--- config.mk ---
export PLATFORM = ihp-sg13g2
export DESIGN_NAME = uc_tx
export DESIGN_NICKNAME = d
export VERILOG_FILES = /design/src/rtl/uc_tx.sv
export SDC_FILE = /design/constraint.sdc
export NUM_CORES = 1
export LEC_CHECK = 0
export CAP_MARGIN = 10
export CORE_MARGIN = 18
export CORE_UTILIZATION = 50
export DETAILED_ROUTE_END_ITERATION = 7
export DONT_BUFFER_PORTS = 1
export PLACE_DENSITY = 0.67
export SLEW_MARGIN = 20
export SYNTH_ARGS = -nofsm -noshare
export SYNTH_HDL_FRONTEND = slang
export SYNTH_SLANG_ARGS = --single-unit
--- constraint.sdc ---
create_clock -name clk -period 1.8 [get_ports clk]
set_input_delay 0.09 -clock clk [delete_from_list [all_inputs] [get_ports clk]]
set_output_delay 0.09 -clock clk [all_outputs]
set_load 0.01 [all_outputs]
--- src/rtl/uc_tx.sv ---
// Serial transmitter for one (max730, max850) result pair to the microcontroller.
// Frame: start 0, max730 MSB-first, max850 MSB-first, stop 1; each bit held CLKS_PER_BIT clocks.
module uc_tx #(
  parameter int DATLEN       = 12,
  parameter int CLKS_PER_BIT = 4
) (
  input  logic              clk,
  input  logic              reset,
  input  logic [0:DATLEN-1] max730,
  input  logic [0:DATLEN-1] max850,
  input  logic              valid,
  output logic              ready,
  output logic              out,
  output logic              busy,
  output logic              done,
  output logic [1:0]        fsm_state
);

  // Handshake: a pair is accepted on a rising edge where valid && ready;
  // ready stays low until the frame (including its stop bit) has fully left.
  localparam int NBITS = 2 * DATLEN;
  localparam int BW    = $clog2(NBITS);

  localparam logic [1:0] IDLE  = 2'd0;
  localparam logic [1:0] START = 2'd1;
  localparam logic [1:0] DATA  = 2'd2;
  localparam logic [1:0] STOP  = 2'd3;

  localparam logic [7:0]    CYC_LAST = 8'(CLKS_PER_BIT - 1);
  localparam logic [BW-1:0] BIT_LAST = BW'(NBITS - 1);

  logic [1:0]       state;
  logic [7:0]       cyc;
  logic [BW-1:0]    bitcnt;
  logic [NBITS-1:0] sreg;
  logic             bit_end;

  assign bit_end   = (cyc == CYC_LAST);
  assign busy      = ~ready;
  assign fsm_state = state;

  always_ff @(posedge clk) begin
    if (reset) begin
      state  <= IDLE;
      cyc    <= '0;
      bitcnt <= '0;
      sreg   <= '0;
      out    <= 1'b1;
      ready  <= 1'b1;
      done   <= 1'b0;
    end else begin
      done <= 1'b0;
      case (state)
        IDLE: begin
          out   <= 1'b1;
          ready <= 1'b1;
          cyc   <= '0;
          if (valid && ready) begin
            // max730[0] lands in the MSB of the shift register and goes out first.
            sreg  <= {max730, max850};
            out   <= 1'b0;
            ready <= 1'b0;
            state <= START;
          end
        end
        START: begin
          if (bit_end) begin
            cyc    <= '0;
            bitcnt <= '0;
            out    <= sreg[NBITS-1];
            sreg   <= {sreg[NBITS-2:0], 1'b0};
            state  <= DATA;
          end else begin
            cyc <= cyc + 8'd1;
          end
        end
        DATA: begin
          if (bit_end) begin
            cyc <= '0;
            // bitcnt names the data bit currently on the line.
            if (bitcnt == BIT_LAST) begin
              out   <= 1'b1;
              state <= STOP;
            end else begin
              bitcnt <= bitcnt + BW'(1);
              out    <= sreg[NBITS-1];
              sreg   <= {sreg[NBITS-2:0], 1'b0};
            end
          end else begin
            cyc <= cyc + 8'd1;
          end
        end
        STOP: begin
          if (bit_end) begin
            cyc   <= '0;
            ready <= 1'b1;
            done  <= 1'b1;
            state <= IDLE;
          end else begin
            cyc <= cyc + 8'd1;
          end
        end
        default: state <= IDLE;
      endcase
    end
  end

endmodule

==> results of run 1 <==
==> state kept, by name (all words and copies together), names as in the netlist <==
name,cells
sreg,24
cyc,8
bitcnt,5
fsm_state,2
done,1
out,1
ready,1
==> what timing repair did <==
item,4_1_cts,5_1_grt
hold endpoints to repair,34,0
resized for setup,0,0
hold buffers,2,0
==> final cells by class <==
class / count / area [um2] / share of cell area, %
Inverter: 6 / 32.7 / 0.709
Multi-Input combinational cell: 175 / 1870 / 40.7
Timing Repair Buffer: 21 / 172 / 3.74
Sequential cell: 42 / 2060 / 44.7
Clock inverter: 6 / 32.7 / 0.709
Tie cell: 42 / 305 / 6.62
Clock buffer: 9 / 131 / 2.84
==> metal layers <==
layer | part of all wire, % | up-vias
Metal5 | 0 | -
Metal4 | 0.85 | 0
Metal3 | 46 | 12
Metal2 | 53 | 700
Metal1 | - | 925
==> critical path, delay by kind of cell, from the launching register on <==
| family | cells | cell delay [ns] |
|---|---|---|
| buf+inv | 2 | 0.34 |
| compound gates | 2 | 0.48 |
| simple gates | 3 | 0.37 |
| flops | 1 | 0.26 |
==> stage by stage <==
step,hold slack (ns),cells,total power [mW]
floorplan,0.206,279,1.52
global placement,0.166,278,1.53
detailed placement,0.166,278,1.54
CTS,0.0659,295,1.96
global route,0.0664,301,2.03
finish,0.0792,301,1.94
==> path summary, 6_finish.rpt <==
path / slack (ns) / end / cells after the start
min reg2reg: 0.30 / sreg[0] / 2
min: 0.08 / sreg[19] / 3
max: 0.24 / sreg[10] / 7
max reg2reg: 0.24 / sreg[10] / 7
==> cells by family after synthesis <==
| family | count (synthesis) | synth area share [%] |
|---|---|---|
| and+or+nand+nor | 123 | 27.7 |
| muxes | 23 | 10.2 |
| xor gates and xnor gates | 8 | 2.82 |
| DFF | 42 | 50.0 |
| buffers and inverters | 20 | 4.24 |
| other | 1 | 0.177 |
| AOI/OAI and AO/OA | 21 | 4.90 |
==> power groups by stage <==
| stage | clock (mW) | sequential (mW) | combinational, mW |
|---|---|---|---|
| final | 0.405 | 1.35 | 0.190 |
| after global routing | 0.463 | 1.35 | 0.213 |
| after CTS | 0.427 | 1.35 | 0.187 |
| after detailed placement | 0 | 1.36 | 0.176 |
| after global placement | 0 | 1.36 | 0.173 |
| after floorplan | 0 | 1.36 | 0.164 |
==> cells in the mapped netlist, types with 2 or more instances <==
library cell	number	area [um2]
inv_1	6	32.7
or3_1	2	25.4
buf_1	9	65.3
xnor2_1	5	72.6
dfrbpq_1	42	2060
nor2b_1	26	236
a21oi_1	12	109
nand3_1	2	18.1
buf_4	3	43.5
or2_1	2	18.1
and2_1	2	18.1
xor2_1	3	43.5
nand2_1	7	50.8
mux2_1	23	417
nand4_1	4	43.5
nor2_1	37	269
nor4_1	4	43.5
and4_1	2	29.0
o21ai_1	6	54.4
nor3_2	7	114
nand2b_1	3	27.2
nor3_1	20	181
and3_1	2	25.4
==> results.py, run 1 <==
metrics = {
    "synth": {
        "synthDistinctLibCells": 32,
        "yosysSeqAreaShare_pct": 50.0,
        "yosysWarnings": 1,
        "synth_area_per_cell_um2": 17.3,
        "syn_area_um2": 4110,
        "synth_seq_cells": 42,
        "syn_inst": 238,
        "synth-main-ff-cell": "dfrbpq_1",
    },
    "cts": {
        "cts_root_buffer": "buf_4",
        "cts_setup_buffers": 0,
        "htreeDepth": 3,
        "clk_pin_slew_ns": 0.05,
        "cts_tree": "done",
        "cts_buffer_depth": 2,
        "numClockSinks": 42,
        "cts_inserted_buffers": 9,
        "clk_latency_ns": 0.23,
    },
    "power_and_ir_drop": {
        "clkPwrFrac_pct": 20.9,
        "internal_power_mw": 1.61,
        "ir_drop_uv": 2850,
        "power_density_nw_per_um2": 422,
        "swShare_pct": 16.9,
        "p_sw_mw": 0.327,
        "p_seq_share_pct": 69.4,
        "p_leak_nw": 215,
        "p_comb_share_pct": 9.8,
    },
    "critical_path": {
        "cp-start-kind": "flop",
        "critPathLaunch": "bitcnt[0]",
        "slowest_stage": "a221oi_1",
        "path_cells": "and3_1, a21oi_1, a221oi_1, buf_2, buf_1, nor2b_1, nor3_2",
        "critPathArrivalTime_ns": 1.67,
        "path_class": "reg2reg",
        "critPathCaptureType": "flop",
        "r2r_start": "bitcnt[0]",
        "cp_max_fo": 8,
        "crit_path_max_incr_delay_ns": 0.34,
        "required_ns": 1.91,
    },
    "detailed_routing": {
        "drt_iter0_markers": 80,
        "wl_per_cell_um": 20.6,
        "final_antenna_net_count": 0,
        "drc": 0,
        "drt_wl_total_mm": 6.20,
        "routed-wl-metal3_mm": 2.86,
        "via_count": 1637,
        "metal2Wirelength_mm": 3.29,
        "metal4_length_um": 53,
        "vias_per_cell": 5.44,
        "drtPass1Iterations": 4,
    },
    "run": {
        "drv_cap": 0,
    },
    "die": {
        "die_h_um": 127,
        "dieArea_um2": 16000,
        "start_util_pct": 52.4,
        "rows": 23,
        "taps": 0,
        "core_um2": 7850,
        "io-pin-count": 33,
        "die_x_um": 127,
    },
    "global_route": {
        "grt_pass1_wl_mm": 9.85,
        "grt_busiest_layer": "Metal2",
        "grt_usage_pct": 5.66,
        "grt_util_metal3_pct": 9.02,
        "antenna_found_initial": 0,
        "grt_pass1_vias": 1695,
        "grt_max_degree": 34,
        "use_metal2_pct": 14.2,
        "gr-total-overflow": 0,
        "metal4_usage_pct": 0,
    },
    "finish": {
        "final_cell_mix": "42 x dfrbpq_1, 42 x tiehi, 37 x nor2_1, 26 x nor2b_1, 23 x mux2_1",
        "layout-drive-gt1-share_pct": 6.31,
        "antenna_cells": 0,
        "design_area_um2": 4600,
        "area_growth_syn_to_layout_pct": 12.0,
        "final_util_pct": 58.7,
        "nNetsFinal": 324,
        "fillers": 451,
    },
    "sta": {
        "finalCritPeriodShare_pct": 86.7,
        "final.setup.worst_slack_ns": 0.239,
        "fin_setup_tns_ns": 0,
        "setup-violations-final": 0,
        "rsz0062_at_grt": "false",
        "max_slew_margin_pct": 87.6,
        "clock.fmax_mhz": 640,
        "layout_min_cycle_time_ns": 1.56,
        "fanout_violations": 0,
        "worst_pin_slew_ns": 0.312,
        "hold_viol_final": 0,
        "drv_slew": 0,
        "clock_skew_ns": 0.00428,
    },
    "placed_design": {
        "hpwl_mm": 4.58,
        "place_congestion": 0.495,
        "io_buffers": 0,
        "placed_area_um2": 4360,
        "post-place-ws_ns": 0.304,
    },
    "min_path": {
        "hp-class": "in2reg",
        "hold_start": "max730[4]",
    },
    "status": {
        "outcome": "finished clean",
    },
}
No activity file was read; power rests on OpenSTA's default activity.
==> run 2, diff against run 1 <==
--- a/config.mk
+++ b/config.mk
@@ -6,11 +6,13 @@
 export NUM_CORES = 1
 export LEC_CHECK = 0
 export CAP_MARGIN = 10
+export CELL_PAD_IN_SITES_DETAIL_PLACEMENT = 1
+export CELL_PAD_IN_SITES_GLOBAL_PLACEMENT = 1
 export CORE_MARGIN = 18
 export CORE_UTILIZATION = 50
 export DETAILED_ROUTE_END_ITERATION = 7
 export DONT_BUFFER_PORTS = 1
-export PLACE_DENSITY = 0.67
+export PLACE_DENSITY_LB_ADDON = 0.1
 export SLEW_MARGIN = 20
 export SYNTH_ARGS = -nofsm -noshare
 export SYNTH_HDL_FRONTEND = slang
==> run 2 against run 1 <==
Against the previous run: global-route usage increased by 0.52 points; clock skew about the same; register-to-register slack got worse by 0.04 ns; maximum frequency decreased by 2.8%; core utilization increased by 0.28 points; combinational power increased by 4%; design area increased by 0.47%; die area unchanged; count of clock-buffer cells in the layout unchanged; first-iteration DRC count decreased by 57%; non-clock buffer count increased by 1; highest routed layer unchanged.
==> results.py, run 2 (same netlist as run 1, synthesis figures left out) <==
metrics = {
    "sta": {
        "worst_pin_slew_ns": 0.355,
        "layout_min_cycle_time_ns": 1.61,
        "fanout_violations": 0,
        "rsz0062_at_grt": "false",
        "clock.fmax_mhz": 623,
        "setup-violations-final": 0,
        "drv_slew": 0,
        "clock_skew_ns": 0.00402,
        "fin_setup_tns_ns": 0,
        "finalCritPeriodShare_pct": 89.2,
        "hold_viol_final": 0,
        "max_slew_margin_pct": 85.8,
    },
    "die": {
        "die_h_um": 127,
        "die_x_um": 127,
        "start_util_pct": 52.4,
        "io-pin-count": 33,
        "core_um2": 7850,
        "dieArea_um2": 16000,
        "taps": 0,
        "rows": 23,
    },
    "global_route": {
        "gr-total-overflow": 0,
        "grt_pass1_wl_mm": 10.8,
        "grt_max_degree": 34,
        "grt_usage_pct": 6.17,
        "antenna_found_initial": 0,
        "grt_pass1_vias": 1789,
    },
    "finish": {
        "final_cell_mix": "42 x dfrbpq_1, 42 x tiehi, 37 x nor2_1, 26 x nor2b_1, 23 x mux2_1",
        "area_growth_syn_to_layout_pct": 12.5,
        "antenna_cells": 0,
        "nNetsFinal": 325,
        "reg_top3": "sreg: 24 flops, cyc: 8 flops, bitcnt: 5 flops",
        "seq_area_um2": 2060,
        "fillers": 520,
        "largest_register_ffs": 24,
        "multiInputGateArea_um2": 1870,
        "layout-drive-gt1-share_pct": 6.29,
        "largest-register": "sreg",
    },
    "cts": {
        "clk_latency_ns": 0.23,
        "cts_setup_buffers": 0,
        "cts.repair.resized": 0,
        "cts_buffer_depth": 2,
        "cts_root_buffer": "buf_4",
        "htreeDepth": 3,
        "numClockSinks": 42,
        "clk_pin_slew_ns": 0.05,
        "cts_tree": "done",
        "cts_inserted_buffers": 9,
    },
    "power_and_ir_drop": {
        "clkPwrFrac_pct": 21.1,
        "swShare_pct": 17.3,
        "internal_power_mw": 1.62,
        "p_seq_share_pct": 68.9,
        "ir_drop_uv": 3110,
        "p_leak_nw": 193,
        "p_comb_share_pct": 10.1,
        "total_power_mw": 1.96,
        "power_density_nw_per_um2": 423,
        "p_sw_mw": 0.338,
    },
    "critical_path": {
        "r2r_cells": 7,
        "cp_max_fo": 8,
        "reg2reg_slack_ns": 0.19,
        "slowest_stage": "a221oi_1",
        "worst-path-buf-inv": 2,
        "reg2reg_to": "sreg[15]",
        "path_class": "reg2reg",
        "required_ns": 1.88,
        "crit_path_max_incr_delay_ns": 0.37,
        "path_cells": "and3_1, a21oi_1, a221oi_1, buf_1, buf_1, nor2_1, nor3_1",
        "critPathArrivalTime_ns": 1.69,
        "critPathCaptureType": "flop",
        "path_common_cell": "buf_1",
        "r2r_start": "bitcnt[0]",
        "critPathTopFamily": "compound AO/OA/AOI/OAI gates",
        "cp-start-kind": "flop",
    },
    "detailed_routing": {
        "wl_per_cell_um": 22.6,
        "drtPass1Iterations": 4,
        "drt_iter0_markers": 34,
        "final_antenna_net_count": 0,
        "vias_per_cell": 5.51,
        "via_count": 1663,
        "drc": 0,
        "drt_wl_total_mm": 6.82,
    },
    "placed_design": {
        "hpwl_mm": 5.09,
        "place_congestion": 0.464,
        "io_buffers": 0,
    },
    "min_path": {
        "hp-class": "in2reg",
        "holdPathStages": 3,
        "hold_start": "max730[0]",
        "hold_path_end": "sreg[23]",
    },
    "status": {
        "outcome": "finished clean",
    },
    "run": {
        "drv_cap": 0,
    },
}
[run 2: how the worst max path moves through the flow]
stage                     startpoint        to  slack [ns]  cells past startpoint
after floorplan               cyc[3]  sreg[10]        0.57                      7
after global placement     bitcnt[0]   sreg[2]        0.33                      7
after detailed placement   bitcnt[0]   sreg[6]        0.24                      7
after CTS                  bitcnt[0]   sreg[6]        0.18                      7
after global routing       bitcnt[4]  sreg[15]        0.04                      7
final                      bitcnt[0]  sreg[15]        0.19                      7
[run 2: per-layer routing]
metal   global-route usage, %  vias up  routed length (um)
Metal1                      -      922                   -
Metal2                   16.8      725                3930
Metal3                   8.89       16                2850
Metal4                      0        0                  38
Metal5                      0        -                   0
[run 2: what timing repair did]
action / 4_1_cts / 5_1_grt
endpoints found under the setup margin: 0 / 0
hold endpoints to repair: 33 / 0
hold buffers: 2 / 0
[run 2: final cells by class]
class                           instances  area share [%]
Inverter                                6           0.706
Clock inverter                          6           0.706
Tie cell                               42            6.59
Multi-Input combinational cell        175            40.5
Sequential cell                        42            44.5
Timing Repair Buffer                   22            4.20
Clock buffer                            9            2.82
[run 2: power groups by stage]
stage	clock network (mW)	registers, mW	logic (mW)
finish	0.412	1.35	0.197
global placement	0	1.36	0.179
detailed placement	0	1.36	0.184
CTS	0.422	1.35	0.195
floorplan	0	1.36	0.164
global route	0.462	1.35	0.223
[run 2: metrics by stage]
step                      setup slack (ns)  util (%)  area, um2  hold WS (ns)  cells
after global placement               0.331      56.0       4390         0.158    280
after detailed placement             0.240      56.0       4390         0.163    280
final                                0.194      59.0       4620        0.0807    302
after global routing                0.0406      59.0       4620        0.0749    302
after floorplan                      0.568         -       4410         0.206    279
after CTS                            0.184      58.5       4590        0.0736    297
[run 2: tightest hold or removal path, delay by kind of cell]
family           cells  cell delay [ns]
multiplexers         1             0.10
AND/OR/NAND/NOR      2             0.09
==> run 3, diff against run 2 <==
--- a/config.mk
+++ b/config.mk
@@ -12,7 +12,7 @@
 export CORE_UTILIZATION = 50
 export DETAILED_ROUTE_END_ITERATION = 7
 export DONT_BUFFER_PORTS = 1
-export PLACE_DENSITY_LB_ADDON = 0.1
+export PLACE_DENSITY_LB_ADDON = 0.2
 export SLEW_MARGIN = 20
 export SYNTH_ARGS = -nofsm -noshare
 export SYNTH_HDL_FRONTEND = slang
==> constraint.sdc (replaced) <==
create_clock -name clk -period 1.8 [get_ports clk]
set_input_delay 0.09 -clock clk [delete_from_list [all_inputs] [get_ports clk]]
set_output_delay 0.09 -clock clk [all_outputs]
set_load 0.05 [all_outputs]
==> run 3 against run 2 <==
Against the previous run: critical path depth unchanged; hold slack worse by 0.0055 ns; sequential power is essentially flat; power rose by 0.45%; die area unchanged; register-to-register slack gained 0.16 ns; first-iteration DRC count increased to 4.0 times the previous value; routed wire length grew 2.0%; count of clock-buffer cells in the layout is the same; global-route usage hardly changed; core utilization shrank 0.12 points; design area down 0.20%; critical path type unchanged; largest cell class unchanged; largest power group unchanged.
==> results.py, run 3 (same netlist as run 1, synthesis figures left out) <==
metrics = {
    "status": {
        "outcome": "finished clean",
    },
    "detailed_routing": {
        "final_antenna_net_count": 0,
        "routed-wl-metal3_mm": 2.97,
        "wl_per_cell_um": 23.0,
        "drt_wl_total_mm": 6.96,
        "drc": 0,
        "metal2Wirelength_mm": 3.89,
        "vias_per_cell": 5.55,
        "via_count": 1681,
        "drtPass1Iterations": 4,
        "metal4_length_um": 97,
        "drt_iter0_markers": 135,
    },
    "sta": {
        "worst_pin_slew_ns": 0.259,
        "clock.fmax_mhz": 693,
        "max_slew_margin_pct": 89.7,
        "hold_viol_final": 0,
        "rsz0062_at_grt": "false",
        "drv_slew": 0,
        "finalCritPeriodShare_pct": 80.1,
        "fin_setup_tns_ns": 0,
        "layout_min_cycle_time_ns": 1.44,
        "fanout_violations": 0,
        "clock_skew_ns": 0.00414,
        "setup-violations-final": 0,
    },
    "die": {
        "taps": 0,
        "die_h_um": 127,
        "start_util_pct": 52.4,
        "rows": 23,
        "die_x_um": 127,
        "core_um2": 7850,
        "dieArea_um2": 16000,
        "io-pin-count": 33,
    },
    "placed_design": {
        "place_congestion": 0.474,
        "io_buffers": 0,
        "numPlacedInstances": 281,
        "hpwl_mm": 5.15,
    },
    "critical_path": {
        "path_class": "reg2reg",
        "required_ns": 1.91,
        "slowest_stage": "dfrbpq_1",
        "path_common_cell": "buf_1",
        "cp_max_fo": 8,
        "cp-start-kind": "flop",
        "path_cells": "and3_1, a21oi_1, a221oi_1, buf_1, buf_1, nor2b_1, nor3_2",
        "critPathCaptureType": "flop",
        "crit_path_max_incr_delay_ns": 0.26,
        "critPathArrivalTime_ns": 1.56,
    },
    "finish": {
        "area_growth_syn_to_layout_pct": 12.3,
        "nNetsFinal": 326,
        "reg_top3": "sreg: 24 flops, cyc: 8 flops, bitcnt: 5 flops",
        "multiInputGateArea_um2": 1870,
        "fin_cells": 303,
        "layout-drive-gt1-share_pct": 5.94,
        "seq_area_um2": 2060,
        "largest-register": "sreg",
        "antenna_cells": 0,
        "final_cell_mix": "42 x dfrbpq_1, 42 x tiehi, 37 x nor2_1, 26 x nor2b_1, 23 x mux2_1",
        "largest_register_ffs": 24,
        "fillers": 525,
    },
    "cts": {
        "numClockSinks": 42,
        "cts_buffer_depth": 2,
        "clk_latency_ns": 0.24,
        "cts_root_buffer": "buf_4",
        "cts_inserted_buffers": 9,
        "cts_tree": "done",
        "htreeDepth": 3,
        "clk_pin_slew_ns": 0.05,
        "cts_setup_buffers": 0,
    },
    "min_path": {
        "hp-class": "in2reg",
    },
    "global_route": {
        "grt_usage_pct": 6.22,
        "grt_pass1_wl_mm": 10.7,
        "gr-total-overflow": 0,
        "antenna_found_initial": 0,
        "grt_max_degree": 34,
        "grt_pass1_vias": 1763,
    },
    "power_and_ir_drop": {
        "power_density_nw_per_um2": 426,
        "ir_drop_uv": 2600,
        "p_leak_nw": 189,
    },
    "run": {
        "drv_cap": 0,
    },
}
==> run 3: changes by cell type in the layout (fill, tap and decap cells not counted), sizes merged <==
cell | previous run | this run
buf | 29 | 30
==> run 3: worst max-delay path, delay by kind of cell, from the launching register on <==
| family | cells | cell delay (ns) |
|---|---|---|
| simple gates | 3 | 0.38 |
| compound gates | 2 | 0.34 |
| buf+inv | 2 | 0.34 |
| flops | 1 | 0.26 |
==> run 3: power breakdown <==
| group | switching, mW | internal (mW) |
|---|---|---|
| logic | 0.104 | 0.0950 |
| registers | 0.0249 | 1.33 |
| clock network | 0.221 | 0.194 |
==> run 3: cell type report <==
class	instances	share of cell area, %
Tie cell	42	6.60
Multi-Input combinational cell	175	40.6
Timing Repair Buffer	23	4.01
Clock inverter	6	0.708
Sequential cell	42	44.6
Inverter	6	0.708
Clock buffer	9	2.83
==> run 3: metrics by stage <==
stage	setup slack [ns]	hold slack, ns	area, um2	power, mW	util (%)
2_1_floorplan	0.440	0.206	4410	1.53	-
3_3_place_gp	0.398	0.161	4380	1.55	55.9
3_5_place_dp	0.389	0.162	4380	1.55	55.9
4_1_cts	0.338	0.0663	4580	1.97	58.4
5_1_grt	0.235	0.0604	4620	2.04	58.8
6_report	0.357	0.0752	4620	1.96	58.8
==> run 3: metal layers <==
| layer | share of wire (%) | vias up | GRT usage (%) |
|---|---|---|---|
| Metal1 | - | 929 | - |
| Metal2 | 56 | 732 | 16.5 |
| Metal3 | 43 | 18 | 9.27 |
| Metal4 | 1.4 | 2 | 0 |
| Metal5 | 0.014 | - | 0 |
==> run 3: what timing repair did <==
| item | CTS | global route |
|---|---|---|
| endpoints found under the hold margin | 33 | 0 |
| hold buffers | 2 | 0 |
| resized for setup | 0 | 0 |
==> run 3: worst paths after layout <==
| check | slack, ns | cells after the start | to | startpoint |
|---|---|---|---|---|
| worst max-delay path | 0.36 | 7 | sreg[9] | bitcnt[0] |
| worst min-delay path | 0.08 | 3 | sreg[2] | max850[9] |
| worst max register to register | 0.36 | 7 | sreg[9] | bitcnt[0] |
| worst min register to register | 0.31 | 2 | sreg[0] | sreg[0] |
